### config.mk
export PLATFORM = asap7
export DESIGN_NAME = conv_stream_out
export DESIGN_NICKNAME = d
export VERILOG_FILES = /design/src/rtl/conv_pkg.sv /design/src/rtl/conv_out_fifo.sv /design/src/rtl/conv_stream_out.sv
export SDC_FILE = /design/constraint.sdc
export NUM_CORES = 1
export LEC_CHECK = 0
export BUFFER_PORTS_ARGS = -buffer_cell BUFx2_ASAP7_75t_R
export CORE_MARGIN = 2
export CORE_UTILIZATION = 54
export CORNER = WC
export DETAILED_ROUTE_END_ITERATION = 16
export MAX_ROUTING_LAYER = M5
export PLACE_DENSITY_LB_ADDON = 0.05
export SYNTH_ARGS = -nofsm -noshare
export SYNTH_HDL_FRONTEND = slang
export SYNTH_SLANG_ARGS = --single-unit
### constraint.sdc
# times in ps, capacitances in fF
create_clock -name clk -period 589 [get_ports clk]
set_clock_uncertainty 20 [all_clocks]
set_input_delay 58.9 -clock clk [delete_from_list [all_inputs] [get_ports clk]]
set_output_delay 58.9 -clock clk [all_outputs]
set_load 1 [all_outputs]
### src/rtl/conv_pkg.sv
// Shared types and constants for the convolution output stage (conv_stream_out).
package conv_pkg;

   typedef enum logic [1:0] {
      IDLE,
      RUN,
      DRAIN
   } state_t;

   localparam int unsigned DEF_DATA_W = 32;

   function automatic int unsigned level_w(input int unsigned depth);
      return $clog2(depth) + 1;
   endfunction

endpackage

### src/rtl/conv_out_fifo.sv
// Synchronous FIFO with a first-word-fall-through output register and an
// occupancy counter; the head word is always presented registered.
module conv_out_fifo
   import conv_pkg::*;
#(
   parameter int unsigned DEPTH  = 16,
   parameter int unsigned WORD_W = DEF_DATA_W + 1
) (
   input  logic                       clk,
   input  logic                       reset,
   input  logic                       clear,
   input  logic                       wr_en,
   input  logic [WORD_W-1:0]          wr_data,
   input  logic                       rd_en,
   output logic [WORD_W-1:0]          rd_data,
   output logic                       full,
   output logic                       empty,
   output logic [level_w(DEPTH)-1:0]  level
);

   localparam int unsigned AW = $clog2(DEPTH);
   localparam int unsigned LW = level_w(DEPTH);

   logic [WORD_W-1:0] mem_q [DEPTH];
   logic [AW-1:0]     wr_ptr_q, wr_ptr_d;
   logic [AW-1:0]     rd_ptr_q, rd_ptr_d;
   logic [LW-1:0]     level_q, level_d;
   logic [LW-1:0]     level_after_pop;
   logic [WORD_W-1:0] out_q, out_d;

   always_comb begin
      wr_ptr_d        = wr_ptr_q;
      rd_ptr_d        = rd_ptr_q;
      level_d         = level_q;
      out_d           = out_q;
      level_after_pop = level_q - LW'(rd_en);
      if (clear) begin
         wr_ptr_d = '0;
         rd_ptr_d = '0;
         level_d  = '0;
      end else begin
         if (wr_en) wr_ptr_d = wr_ptr_q + 1'b1;
         if (rd_en) rd_ptr_d = rd_ptr_q + 1'b1;
         level_d = level_after_pop + LW'(wr_en);
         // Head register tracks the next word; bypass the write when nothing else is queued.
         if (wr_en && (level_after_pop == '0)) begin
            out_d = wr_data;
         end else if (level_after_pop != '0) begin
            out_d = mem_q[rd_ptr_d];
         end
      end
   end

   always_ff @(posedge clk) begin
      if (wr_en) mem_q[wr_ptr_q] <= wr_data;
   end

   always_ff @(posedge clk or posedge reset) begin
      if (reset) begin
         wr_ptr_q <= '0;
         rd_ptr_q <= '0;
         level_q  <= '0;
         out_q    <= '0;
      end else begin
         wr_ptr_q <= wr_ptr_d;
         rd_ptr_q <= rd_ptr_d;
         level_q  <= level_d;
         out_q    <= out_d;
      end
   end

   assign rd_data = out_q;
   assign level   = level_q;
   assign full    = (level_q == LW'(DEPTH));
   assign empty   = (level_q == '0);

endmodule

### src/rtl/conv_stream_out.sv
// Convolution output stage: buffers core pixels and streams them as AXI4-Stream.
// Optional pixel-count checking is enabled by defining CONV_OUT_CNT_EN.
module conv_stream_out
   import conv_pkg::*;
#(
   parameter int unsigned DEPTH        = 16,
   parameter int unsigned DATA_W       = DEF_DATA_W,
   parameter int unsigned FRAME_PIXELS = 305916
) (
   input  logic                       clk,
   input  logic                       reset,
   input  logic                       Start,
   input  logic [DATA_W-1:0]          pxl_in,
   input  logic                       valid_in,
   input  logic                       last_in,
   output logic [DATA_W-1:0]          m_axis_tdata,
   output logic                       m_axis_tvalid,
   input  logic                       m_axis_tready,
   output logic                       m_axis_tlast,
   output logic [level_w(DEPTH)-1:0]  level,
   output logic                       overflow,
   output logic                       frame_done,
   output logic                       count_err
);

   if (DEPTH < 4 || (DEPTH & (DEPTH - 1)) != 0 || FRAME_PIXELS == 0) begin : g_param_check
      $error("conv_stream_out: DEPTH must be a power of two >= 4, FRAME_PIXELS nonzero");
   end

   state_t            state_q, state_d;
   logic              overflow_q, overflow_d;
   logic              frame_done_q, frame_done_d;
   logic              pop, accept, abort, start_frame;
   logic              fifo_full, fifo_empty;
   logic [DATA_W:0]   fifo_rd_data;

   assign pop = !fifo_empty && m_axis_tready;

   always_comb begin
      state_d      = state_q;
      overflow_d   = overflow_q;
      accept       = 1'b0;
      abort        = 1'b0;
      start_frame  = 1'b0;
      frame_done_d = pop && fifo_rd_data[DATA_W] && (state_q == DRAIN);
      unique case (state_q)
         IDLE: begin
            if (Start) begin
               state_d     = RUN;
               start_frame = 1'b1;
            end
         end
         RUN: begin
            if (!Start) begin
               abort   = 1'b1;
               state_d = IDLE;
            end else if (valid_in) begin
               // A full FIFO still takes the pixel if the head leaves this same cycle.
               if (fifo_full && !pop) begin
                  overflow_d = 1'b1;
               end else begin
                  accept = 1'b1;
                  if (last_in) state_d = DRAIN;
               end
            end
         end
         DRAIN: begin
            if (pop && fifo_rd_data[DATA_W]) state_d = IDLE;
         end
         default: state_d = IDLE;
      endcase
      if (start_frame) overflow_d = 1'b0;
   end

   always_ff @(posedge clk or posedge reset) begin
      if (reset) begin
         state_q      <= IDLE;
         overflow_q   <= 1'b0;
         frame_done_q <= 1'b0;
      end else begin
         state_q      <= state_d;
         overflow_q   <= overflow_d;
         frame_done_q <= frame_done_d;
      end
   end

   conv_out_fifo #(
      .DEPTH  (DEPTH),
      .WORD_W (DATA_W + 1)
   ) u_fifo (
      .clk     (clk),
      .reset   (reset),
      .clear   (abort),
      .wr_en   (accept),
      .wr_data ({last_in, pxl_in}),
      .rd_en   (pop),
      .rd_data (fifo_rd_data),
      .full    (fifo_full),
      .empty   (fifo_empty),
      .level   (level)
   );

`ifdef CONV_OUT_CNT_EN
   localparam int unsigned CW = $clog2(FRAME_PIXELS + 1) + 1;

   logic [CW-1:0] cnt_q, cnt_d;
   logic          count_err_q, count_err_d;

   always_comb begin
      cnt_d       = cnt_q;
      count_err_d = count_err_q;
      if (start_frame) begin
         cnt_d       = '0;
         count_err_d = 1'b0;
      end else if (abort) begin
         count_err_d = 1'b1;
      end else if (accept) begin
         cnt_d = cnt_q + 1'b1;
         if (last_in && (cnt_d != CW'(FRAME_PIXELS))) count_err_d = 1'b1;
      end
   end

   always_ff @(posedge clk or posedge reset) begin
      if (reset) begin
         cnt_q       <= '0;
         count_err_q <= 1'b0;
      end else begin
         cnt_q       <= cnt_d;
         count_err_q <= count_err_d;
      end
   end

   assign count_err = count_err_q;
`else
   assign count_err = 1'b0;
`endif

   assign m_axis_tvalid = !fifo_empty;
   assign m_axis_tdata  = fifo_rd_data[DATA_W-1:0];
   assign m_axis_tlast  = fifo_rd_data[DATA_W];
   assign overflow      = overflow_q;
   assign frame_done    = frame_done_q;

endmodule
==> impl_results.md, run 1 <==
- Clock transition at the registers of the reported paths: between 20 and 25 ps
- Async SR Flop Fraction: 0.0865
- GRT overflow: 0
- Slack of the critical path: -13.6 ps
- Worst EP arrival: ~680 ps
- Most frequent cells in the layout: DFFHQNx1, OA21x2, AO21x1
- H-tree levels: 2
- Largest family of logic cells by synthesized area: compound AO/OA/AOI/OAI gates
- Largest net degree at the start of global routing: between 50 and 60
- Post-Syn Area per Cell: about 0.13 sq um
- Share of cells above drive strength 1: 0.293
- Leakage Power: 6410 nW
- DP HPWL: about 7.7 mm
- DR pass1 iterations: 4
- Flop and latch count out of synthesis: between 500 and 600
- Synth top area share: 0.329
- Commonest non-fill, non-tap cell in the layout: DFFHQNx1
- IO Pins: 80
- Status: complete, but fails checks
- Period utilisation layout: 1.02
- Crit-path cells: AND5x2 > NOR2x2 > BUFx6f > BUFx3 > OR3x1 > AND4x1 > OAI21x1 > AO222x2 > OA21x2
- Gpl congestion: 0.634
- Yosys warning total: 1
- Slowest CP cell: DFFASRHQNx1
- CTS max path bufs: 3
- Slew HR: 0.162
- Worst path buffer plus inverter count: 2
- Simple-gate share of the synthesized area: 0.215
- Crit path time final: 603 ps
- Worst skew pair latency: between 100 and 150 ps
- Max VDD drop: approximately 3300 uV
- Die width: about 33 microns
- Max-cap viol count: 0
- Mapped Area: around 470 sq um
- Crit path max-delay family: simple AND/OR/NAND/NOR gates
- Adder-cell share of the synthesized area: 0
- Leading area contributor after synthesis: DFFHQNx1
- Die ar.: approximately 0.0011 sq mm
- R2R Path Start: u_fifo.level[0]
- Inserted Clock Buffers: 37
- Failing checks: negative setup slack
- Port bufs: 78
- P&R area growth vs syn: 7.53%
- Power Dens Cells: around 8700 mW/mm^2
- Placed inst area: between 400 and 500 sq um
- Final hold vios: 0
- Synth unique cells: 45
- DR iter-0 viols: 821
- Post-synthesis sequential area ratio: 0.369
- Initial Utilization: 0.547
- Hold Path Depth: 3
- Pre-CTS setup slack: -2.46 ps
- Critical path launch point type: register
- Core Region: between 800 and 900 sq um
- Row cnt: between 100 and 150
- Vias after detailed routing: ~36000
- Worst slew pin tran: 268 ps
- Via density per instance: about 9
- Clk sinks: slightly below 600
- Root buffer cell: BUFx8
- CP Max Fanout: 38
- First-pass GRT wire length: 18.6 mm
- Flop2flop setup slack: -14 ps
- Crit end category: register
- Routed WL per cell: around 3.2 microns
- Fmax achieved: about 1.7 GHz
- Slew Limit Fails: 0
- GRT Resource Usage Total: 0.170
- Xor and xnor area share after synthesis: 0.00377
- Slowest cell delay on critical path: 107 ps
- Drt total wl: roughly 13 mm
- Hold endpoint: u_fifo.mem_q[6][31]
- HP Class: input port to register
- Remaining DRCs: 0
- Antenna diodes: 0
- R2R depth: 9
- Vias in the first global route: 31400
- Final hold slack: about 8.8 ps
- Ys flop type: DFFHQNx1
- Synth area leaders: DFFHQNx1, OA21x2, AO21x1
- Hold path start: pxl_in[31]
- Crit path kind: register to register
- Routed Antenna Nets: 0
- Final setup fails: 24
- RSZ-0062 raised after global routing: true
- CTS tree: done
- RR Endpoint: u_fifo.rd_data[9]
- Complex-gate fraction of the synthesized area: 0.333
- Cells after Synth: 3640
- Required time of the critical path: around 670 ps
- Total power: around 4.4 mW
- Die Height: 33.4 microns
- Final #Nets: ~3800
- Post-route cell area: ~500 sq um
cells by family after synthesis:
family | count (synthesis)
buf+inv | 537
compound gates | 1387
flops | 578
xor+xnor | 11
other cells | 2
simple gates | 1125
metal layers:
| layer | wire length, microns | GRT usage | share of wire | vias to the layer above |
|---|---|---|---|---|
| M2 | 4940 | 0.323 | 0.38 | 20400 |
| M4 | 1570 | 0.0312 | 0.12 | 178 |
| M1 | - | - | - | 13000 |
| M6 | 0 | - | 0 | 0 |
| M7 | 0 | - | 0 | - |
| M5 | 206 | 0.0144 | 0.016 | 0 |
| M3 | 6130 | 0.267 | 0.48 | 2559 |
synthesized netlist by cell type, types with 19 or more instances:
master	count
AND3x1	46
AND4x1	104
AO21x1	434
AO222x2	19
AOI211x1	65
AOI21x1	47
AOI22x1	33
BUFx2	308
BUFx3	66
DFFASRHQNx1	50
DFFHQNx1	528
INVx1	145
NAND2x1	218
NOR2x1	353
OA211x2	60
OA21x2	438
OA22x2	50
OA31x2	27
OAI21x1	99
OAI22x1	86
OR3x1	368
area by class of cell:
| cell class | instances | area (sq um) |
|---|---|---|
| clock buffer | 63 | 15.5 |
| clock inverter | 5 | 0.685 |
| fill | 4392 | 353 |
| inverter | 146 | 6.55 |
| multi-input combinational | 2525 | 259 |
| sequential | 578 | 173 |
| tap | 271 | 7.90 |
| tie | 51 | 2.23 |
| timing repair buffer | 383 | 38.5 |
registers in the layout (all words and copies together), names as in the netlist:
register,flops
u_fifo.rd_data,33
u_fifo.mem_q,528
overflow,1
frame_done,1
u_fifo.level,5
u_fifo.wr_ptr_q,4
state_q,2
u_fifo.rd_ptr_q,4
power breakdown:
part | total, mW | internal (mW) | switching, mW
clock network | 0.768 | 0.429 | 0.339
logic | 2.30 | 1.17 | 1.13
registers | 1.33 | 1.18 | 0.149
worst register-to-register path, delay by kind of cell, from the launching register on:
kind	cells	stage delay, ps
AOI/OAI and AO/OA	3	89
buffers and inverters	2	142
DFF	1	107
and+or+nand+nor	4	207
through the flow:
| stage | instances | setup TNS, ps | util |
|---|---|---|---|
| floorplan | 3689 | 0 | - |
| global placement | 3845 | 0 | 0.555 |
| detailed placement | 3845 | -9.36 | 0.555 |
| CTS | 4004 | -4.67 | 0.582 |
| global route | 4022 | -336 | 0.588 |
| finish | 4022 | -89.9 | 0.588 |
repair_timing:
item / in CTS / in global routing
gates cloned: 0 / 7
pin swaps: 1 / 5
endpoints found under the hold margin: 577 / 4
setup buffers: 0 / 8
hold buffers: 91 / 3
endpoints found under the setup margin: 117 / 141
resized for setup: 15 / 86
worst max-delay path by stage:
stage                               to  slack, ps             from  depth (start not counted)
finish               u_fifo.rd_data[9]        -14  u_fifo.level[0]                          9
CTS                 u_fifo.rd_data[17]         -4  u_fifo.level[4]                          8
global placement    u_fifo.rd_data[17]          4  u_fifo.level[0]                          7
global route        u_fifo.rd_data[32]        -21  u_fifo.level[2]                          8
detailed placement  u_fifo.mem_q[4][7]         -2  u_fifo.level[0]                          9
floorplan           u_fifo.rd_data[17]         21  u_fifo.level[2]                          9
No activity file was read; power rests on OpenSTA's default activity.
==> run 2, diff against run 1 <==
--- a/config.mk
+++ b/config.mk
@@ -9,9 +9,11 @@
 export CORE_MARGIN = 2
 export CORE_UTILIZATION = 54
 export CORNER = WC
+export CTS_BUF_LIST = BUFx4_ASAP7_75t_R
 export DETAILED_ROUTE_END_ITERATION = 16
 export MAX_ROUTING_LAYER = M5
 export PLACE_DENSITY_LB_ADDON = 0.05
+export SKIP_CTS_REPAIR_TIMING = 1
 export SYNTH_ARGS = -nofsm -noshare
 export SYNTH_HDL_FRONTEND = slang
 export SYNTH_SLANG_ARGS = --single-unit
==> constraint.sdc (replaced) <==
# times in ps, capacitances in fF
create_clock -name clk -period 589 [get_ports clk]
set_clock_uncertainty 20 [all_clocks]
set_input_delay 58.9 -clock clk [delete_from_list [all_inputs] [get_ports clk]]
set_output_delay 58.9 -clock clk [all_outputs]
set_load 5 [all_outputs]
==> run 2 against run 1 <==
Effect of this change: the run still ends with negative setup slack unresolved; routed wire length rose by 0.91%; sequential share of layout area decreased by 0.51 points; global-route usage about the same; setup slack lost 9.8 ps.
==> impl_results.md, run 2 (synthesis gave the netlist of run 1 again) <==
- Status: complete, but fails checks
- Top reg by flops: u_fifo.mem_q
- Die width: 33.4 microns
- Root buffer cell: BUFx4
- R2R Path Start: u_fifo.level[3]
- CP Max Fanout: 27
- H-tree levels: 3
- WL M2: ~5.0 mm
- Crit end category: register
- HP Class: input port to register
- Largest net degree at the start of global routing: 58
- Vias in the first global route: between 30000 and 40000
- DP HPWL: 7.72 mm
- GRT Resource Usage Total: 0.170
- Final #Nets: 3869
- Critical path launch point type: register
- DR pass1 iterations: 4
- Hold path start: pxl_in[8]
- Flop2flop setup slack: -23 ps
- Initial Utilization: 0.547
- Most frequent cells in the layout: DFFHQNx1, OA21x2, AO21x1
- Final hold slack: 18.5 ps
- Pre-CTS setup slack: -2.46 ps
- Hold endpoint: u_fifo.mem_q[13][8]
- IO Pins: 80
- Routed Antenna Nets: 0
- First-pass GRT wire length: about 19 mm
- Antenna diodes: 0
- Die ar.: ~0.0011 sq mm
- RR Endpoint: u_fifo.rd_data[32]
- CTS tree: done
- Crit path kind: register to register
- R2R depth: 9
- Worst EP arrival: 726 ps
- Worst skew pair latency: approximately 170 ps
- Power Dens Cells: 8750 mW/mm^2
- Clock transition at the registers of the reported paths: about 27 ps
- Required time of the critical path: roughly 700 ps
- Failing checks: negative setup slack
- GRT overflow: 0
- Slack of the critical path: -23.4 ps
- Fill count: 4466
- Vias after detailed routing: between 30000 and 40000
- Inserted Clock Buffers: 105
- Routed WL per cell: slightly above 3 microns
- Final hold vios: 0
- RSZ-0062 raised after global routing: true
- Remaining DRCs: 0
- M3 wire length: approximately 6.1 mm
- Max reg flops: 528
- Routed wl M4: 1.58 mm
- Fmax achieved: ~1.6 GHz
- Util after Layout: 0.597
- Max-cap viol count: 0
- Drt total wl: between 10 and 15 mm
- Slew HR: 0.169
- Slew Limit Fails: 0
- Post-route cell area: 511 sq um
- Via density per instance: slightly below 9
- Share of cells above drive strength 1: 0.324
- Placed inst area: approximately 480 sq um
- Period utilisation layout: 1.04
- Clk sinks: just under 600
- Max VDD drop: 3610 uV
- Total power: 4.47 mW
- Hold Path Depth: 5
- P&R area growth vs syn: 9.13%
- Final setup fails: between 50 and 60
- Gpl congestion: 0.634
- DR iter-0 viols: ~700
- Row cnt: 108
- Commonest non-fill, non-tap cell in the layout: DFFHQNx1
- CTS max path bufs: 3
- Crit. Startpoint: u_fifo.level[3]
- Worst slew pin tran: ~270 ps
- Crit path time final: between 600 and 700 ps
- Die Height: about 33 microns
- Leakage Power: roughly 6500 nW
- Port bufs: between 70 and 80
- Core Region: around 860 sq um
==> run 2: cell count changes in the layout (fill, tap and decap cells not counted), moves of 3 or more <==
cell     previous run  this run
BUFx8               7         0
BUFx16f            34         1
AND3x2              1         4
BUFx4               2       171
BUFx4f             17        10
INVx3               5         2
BUFx12f             9        13
BUFx2             216       234
INVx2               1        25
==> run 2: power by group <==
group	switching [mW]	leakage [nW]	internal, mW
clock network	0.348	294	0.402
logic	1.18	4310	1.20
registers	0.148	1880	1.18
==> run 2: final cells by class <==
type | count | area (sq um) | share of cell area
clock buffer | 168 | 17.1 | 0.0336
clock inverter | 24 | 1.40 | 0.00274
inverter | 146 | 6.55 | 0.0128
multi-input combinational | 2525 | 259 | 0.507
sequential | 578 | 173 | 0.338
tap | 271 | 7.90 | 0.0155
tie | 51 | 2.23 | 0.00437
timing repair buffer | 424 | 43.7 | 0.0855
==> run 2: worst max path at each step <==
stage	to	slack, ps	cells past startpoint
6_report	u_fifo.rd_data[32]	-23	9
2_1_floorplan	u_fifo.rd_data[17]	21	9
5_1_grt	u_fifo.rd_data[32]	-24	9
3_3_place_gp	u_fifo.rd_data[17]	4	7
4_1_cts	m_axis_tvalid	-36	4
3_5_place_dp	u_fifo.mem_q[4][7]	-2	9
==> run 2: stage by stage <==
| step | setup TNS (ps) | std cells |
|---|---|---|
| after floorplan | 0 | 3689 |
| after global placement | 0 | 3845 |
| after detailed placement | -9.36 | 3845 |
| after CTS | -652 | 4037 |
| after global routing | -829 | 4187 |
| final | -247 | 4187 |
==> run 2: metal layers <==
metal,share of wire,global-route usage
M6,0,-
M4,0.12,0.0371
M2,0.38,0.317
M3,0.47,0.261
M7,0,-
M5,0.022,0.0229
==> run 2: worst max-delay path: stages (launching register included) <==
cell         delay (ps)
DFFASRHQNx1         108
BUFx3                43
AND5x2               62
OR4x2                92
BUFx10               56
OA21x2               56
OAI22x1              27
OA21x2               38
OR4x1                25
OA21x2               30
==> run 3, diff against run 2 <==
--- a/config.mk
+++ b/config.mk
@@ -6,8 +6,10 @@
 export NUM_CORES = 1
 export LEC_CHECK = 0
 export BUFFER_PORTS_ARGS = -buffer_cell BUFx2_ASAP7_75t_R
-export CORE_MARGIN = 2
-export CORE_UTILIZATION = 54
+export CELL_PAD_IN_SITES_DETAIL_PLACEMENT = 1
+export CELL_PAD_IN_SITES_GLOBAL_PLACEMENT = 2
+export CORE_MARGIN = 1
+export CORE_UTILIZATION = 43
 export CORNER = WC
 export CTS_BUF_LIST = BUFx4_ASAP7_75t_R
 export DETAILED_ROUTE_END_ITERATION = 16
==> constraint.sdc (replaced) <==
# times in ps, capacitances in fF
create_clock -name clk -period 672 [get_ports clk]
set_clock_uncertainty 20 [all_clocks]
set_input_delay 67.2 -clock clk [delete_from_list [all_inputs] [get_ports clk]]
set_output_delay 67.2 -clock clk [all_outputs]
set_load 5 [all_outputs]
==> run 3 against run 2 <==
Effect of this change: the flow now finishes without violations; critical path depth stayed put; clock power is 11% lower; critical path type unchanged; sequential power is 12% lower.
==> impl_results.md, run 3 (synthesis gave the netlist of run 1 again) <==
- Status: finished, final reports clean
- Register area: roughly 170 sq um
- Clock transition at the registers of the reported paths: 30 ps
- Placed inst area: approximately 470 sq um
- Post-route cell area: between 500 and 600 sq um
- Sw power: approximately 1.5 mW
- Top reg by flops: u_fifo.mem_q
- Final #Nets: 3825
- H-tree levels: 3
- Reg power frac: 0.302
- DR iter-0 viols: approximately 830
- Share of cells above drive strength 1: 0.313
- Period utilisation layout: 0.975
- IO Pins: 80
- Inserted Clock Buffers: between 100 and 150
- CTS tree: done
- First-pass GRT wire length: 19.7 mm
- Worst skew pair latency: about 170 ps
- Power Dens Cells: 7710 mW/mm^2
- Slew HR: 0.273
- Max reg flops: 528
- Crit path kind: register to register
- CTS max path bufs: 3
- Routed wl M4: 1.15 mm
- Largest net degree at the start of global routing: 65
- Total power: slightly below 4 mW
- Crit path time final: ~660 ps
- Vias in the first global route: around 32000
- Area used by multi-input combinational logic: 258 sq um
- Port bufs: 78
- Drt total wl: about 14 mm
- CP Max Fanout: 20
- Via density per instance: 8.64
- Worst slew pin tran: between 200 and 250 ps
- Gpl congestion: slightly above 0.6
- Most frequent cells in the layout: DFFHQNx1, OA21x2, AO21x1
- Final setup fails: 0
- Initial Utilization: 0.435
- Die ar.: ~0.0012 sq mm
- Critical path launch point type: register
- GRT overflow: 0
- Antenna diodes: 0
- Final hold vios: 0
- Net Sw Frac: 0.380
- Slew Limit Fails: 0
- DP HPWL: between 8 and 9 mm
- Fmax achieved: roughly 1.5 GHz
- Util after Layout: 0.465
- Commonest non-fill, non-tap cell in the layout: DFFHQNx1
- Pint: around 2.4 mW
- Leakage Power: between 6000 and 7000 nW
- Fill count: between 6000 and 7000
- GRT Resource Usage Total: 0.168
- Max VDD drop: between 3000 and 4000 uV
- Max-cap viol count: 0
- Setup TNS: 0 ps
- HP Class: input port to register
- Routed Antenna Nets: 0
- M3 wire length: ~6.5 mm
- P&R area growth vs syn: 6.87%
- WL M2: 5.68 mm
- Clk sinks: about 580
- Core Region: around 0.0011 sq mm
- Worst EP arrival: just under 800 ps
- Die width: 35.0 microns
- Required time of the critical path: 809 ps
- Die Height: roughly 35 microns
- Remaining DRCs: 0
- Gate power share: 0.525
- Row cnt: 121
- Crit end category: register
- Root buffer cell: BUFx4
- Routed WL per cell: 3.25 microns
- Clk network pwr share: 0.173
- RSZ-0062 raised after global routing: false
- DR pass1 iterations: 4
- Vias after detailed routing: ~36000
## run 3: changes by cell type in the layout (fill, tap and decap cells not counted), moves of 10 or more
| cell | previous run | this run |
|---|---|---|
| BUFx3 | 57 | 43 |
| BUFx12f | 13 | 0 |
| BUFx2 | 234 | 263 |
| BUFx10 | 21 | 0 |
| BUFx5 | 11 | 23 |
| BUFx4f | 10 | 0 |
| BUFx6f | 73 | 48 |
## run 3: worst paths after layout
check / from / endpoint / slack [ps] / cells after the start
max: u_fifo.level[1] / u_fifo.mem_q[4][17] / 17 / 9
min: m_axis_tready / u_fifo.level[2] / 23 / 5
max reg2reg: u_fifo.level[1] / u_fifo.mem_q[4][17] / 17 / 9
min reg2reg: u_fifo.mem_q[0][0] / u_fifo.mem_q[0][0] / 79 / 2
max in group asynchronous: reset / u_fifo.rd_data[20] / 502 / 8
min in group asynchronous: reset / u_fifo.rd_data[25] / 49 / 8
## run 3: layout make-up
| cell class | count | area share |
|---|---|---|
| well taps | 303 | 0.0177 |
| repair buffers | 378 | 0.0655 |
| clock inverters | 25 | 0.00297 |
| multi-input cells | 2523 | 0.516 |
| clock buffers | 169 | 0.0345 |
| tie cells | 51 | 0.00446 |
| inverters | 146 | 0.0131 |
| flip-flops and latches | 578 | 0.346 |
## run 3: metrics by stage
step           instances  setup slack (ps)  hold slack, ps
5_1_grt             4173             0.971           0.177
2_1_floorplan       3689               104            48.9
3_5_place_dp        3833              34.0            78.3
6_report            4173              16.6            22.6
4_1_cts             4027             -2.47            -105
3_3_place_gp        3833              44.5            77.6
## run 3: power by group through the flow
stage / registers (mW) / logic [mW] / clock network, mW
after CTS: 1.17 / 2.00 / 0.676
after global routing: 1.17 / 2.11 / 0.711
after floorplan: 1.17 / 1.71 / 0
after global placement: 1.19 / 1.97 / 0
after detailed placement: 1.19 / 1.99 / 0
final: 1.17 / 2.02 / 0.668
## run 3: critical path, stage by stage (launching register included)
cell         delay, ps
DFFASRHQNx1        106
BUFx2               52
NAND3x1             29
OA31x2              63
AND2x2              61
AND3x1              61
AND3x1              67
BUFx3               80
NOR2x1              36
AO21x1              39
## run 3: routing by layer
metal,vias up,global-route usage,part of all wire
M7,-,-,0
M6,0,-,0
M2,20900,0.314,0.42
M1,13200,-,-
M3,1797,0.262,0.48
M4,217,0.0322,0.084
M5,0,0.0206,0.018
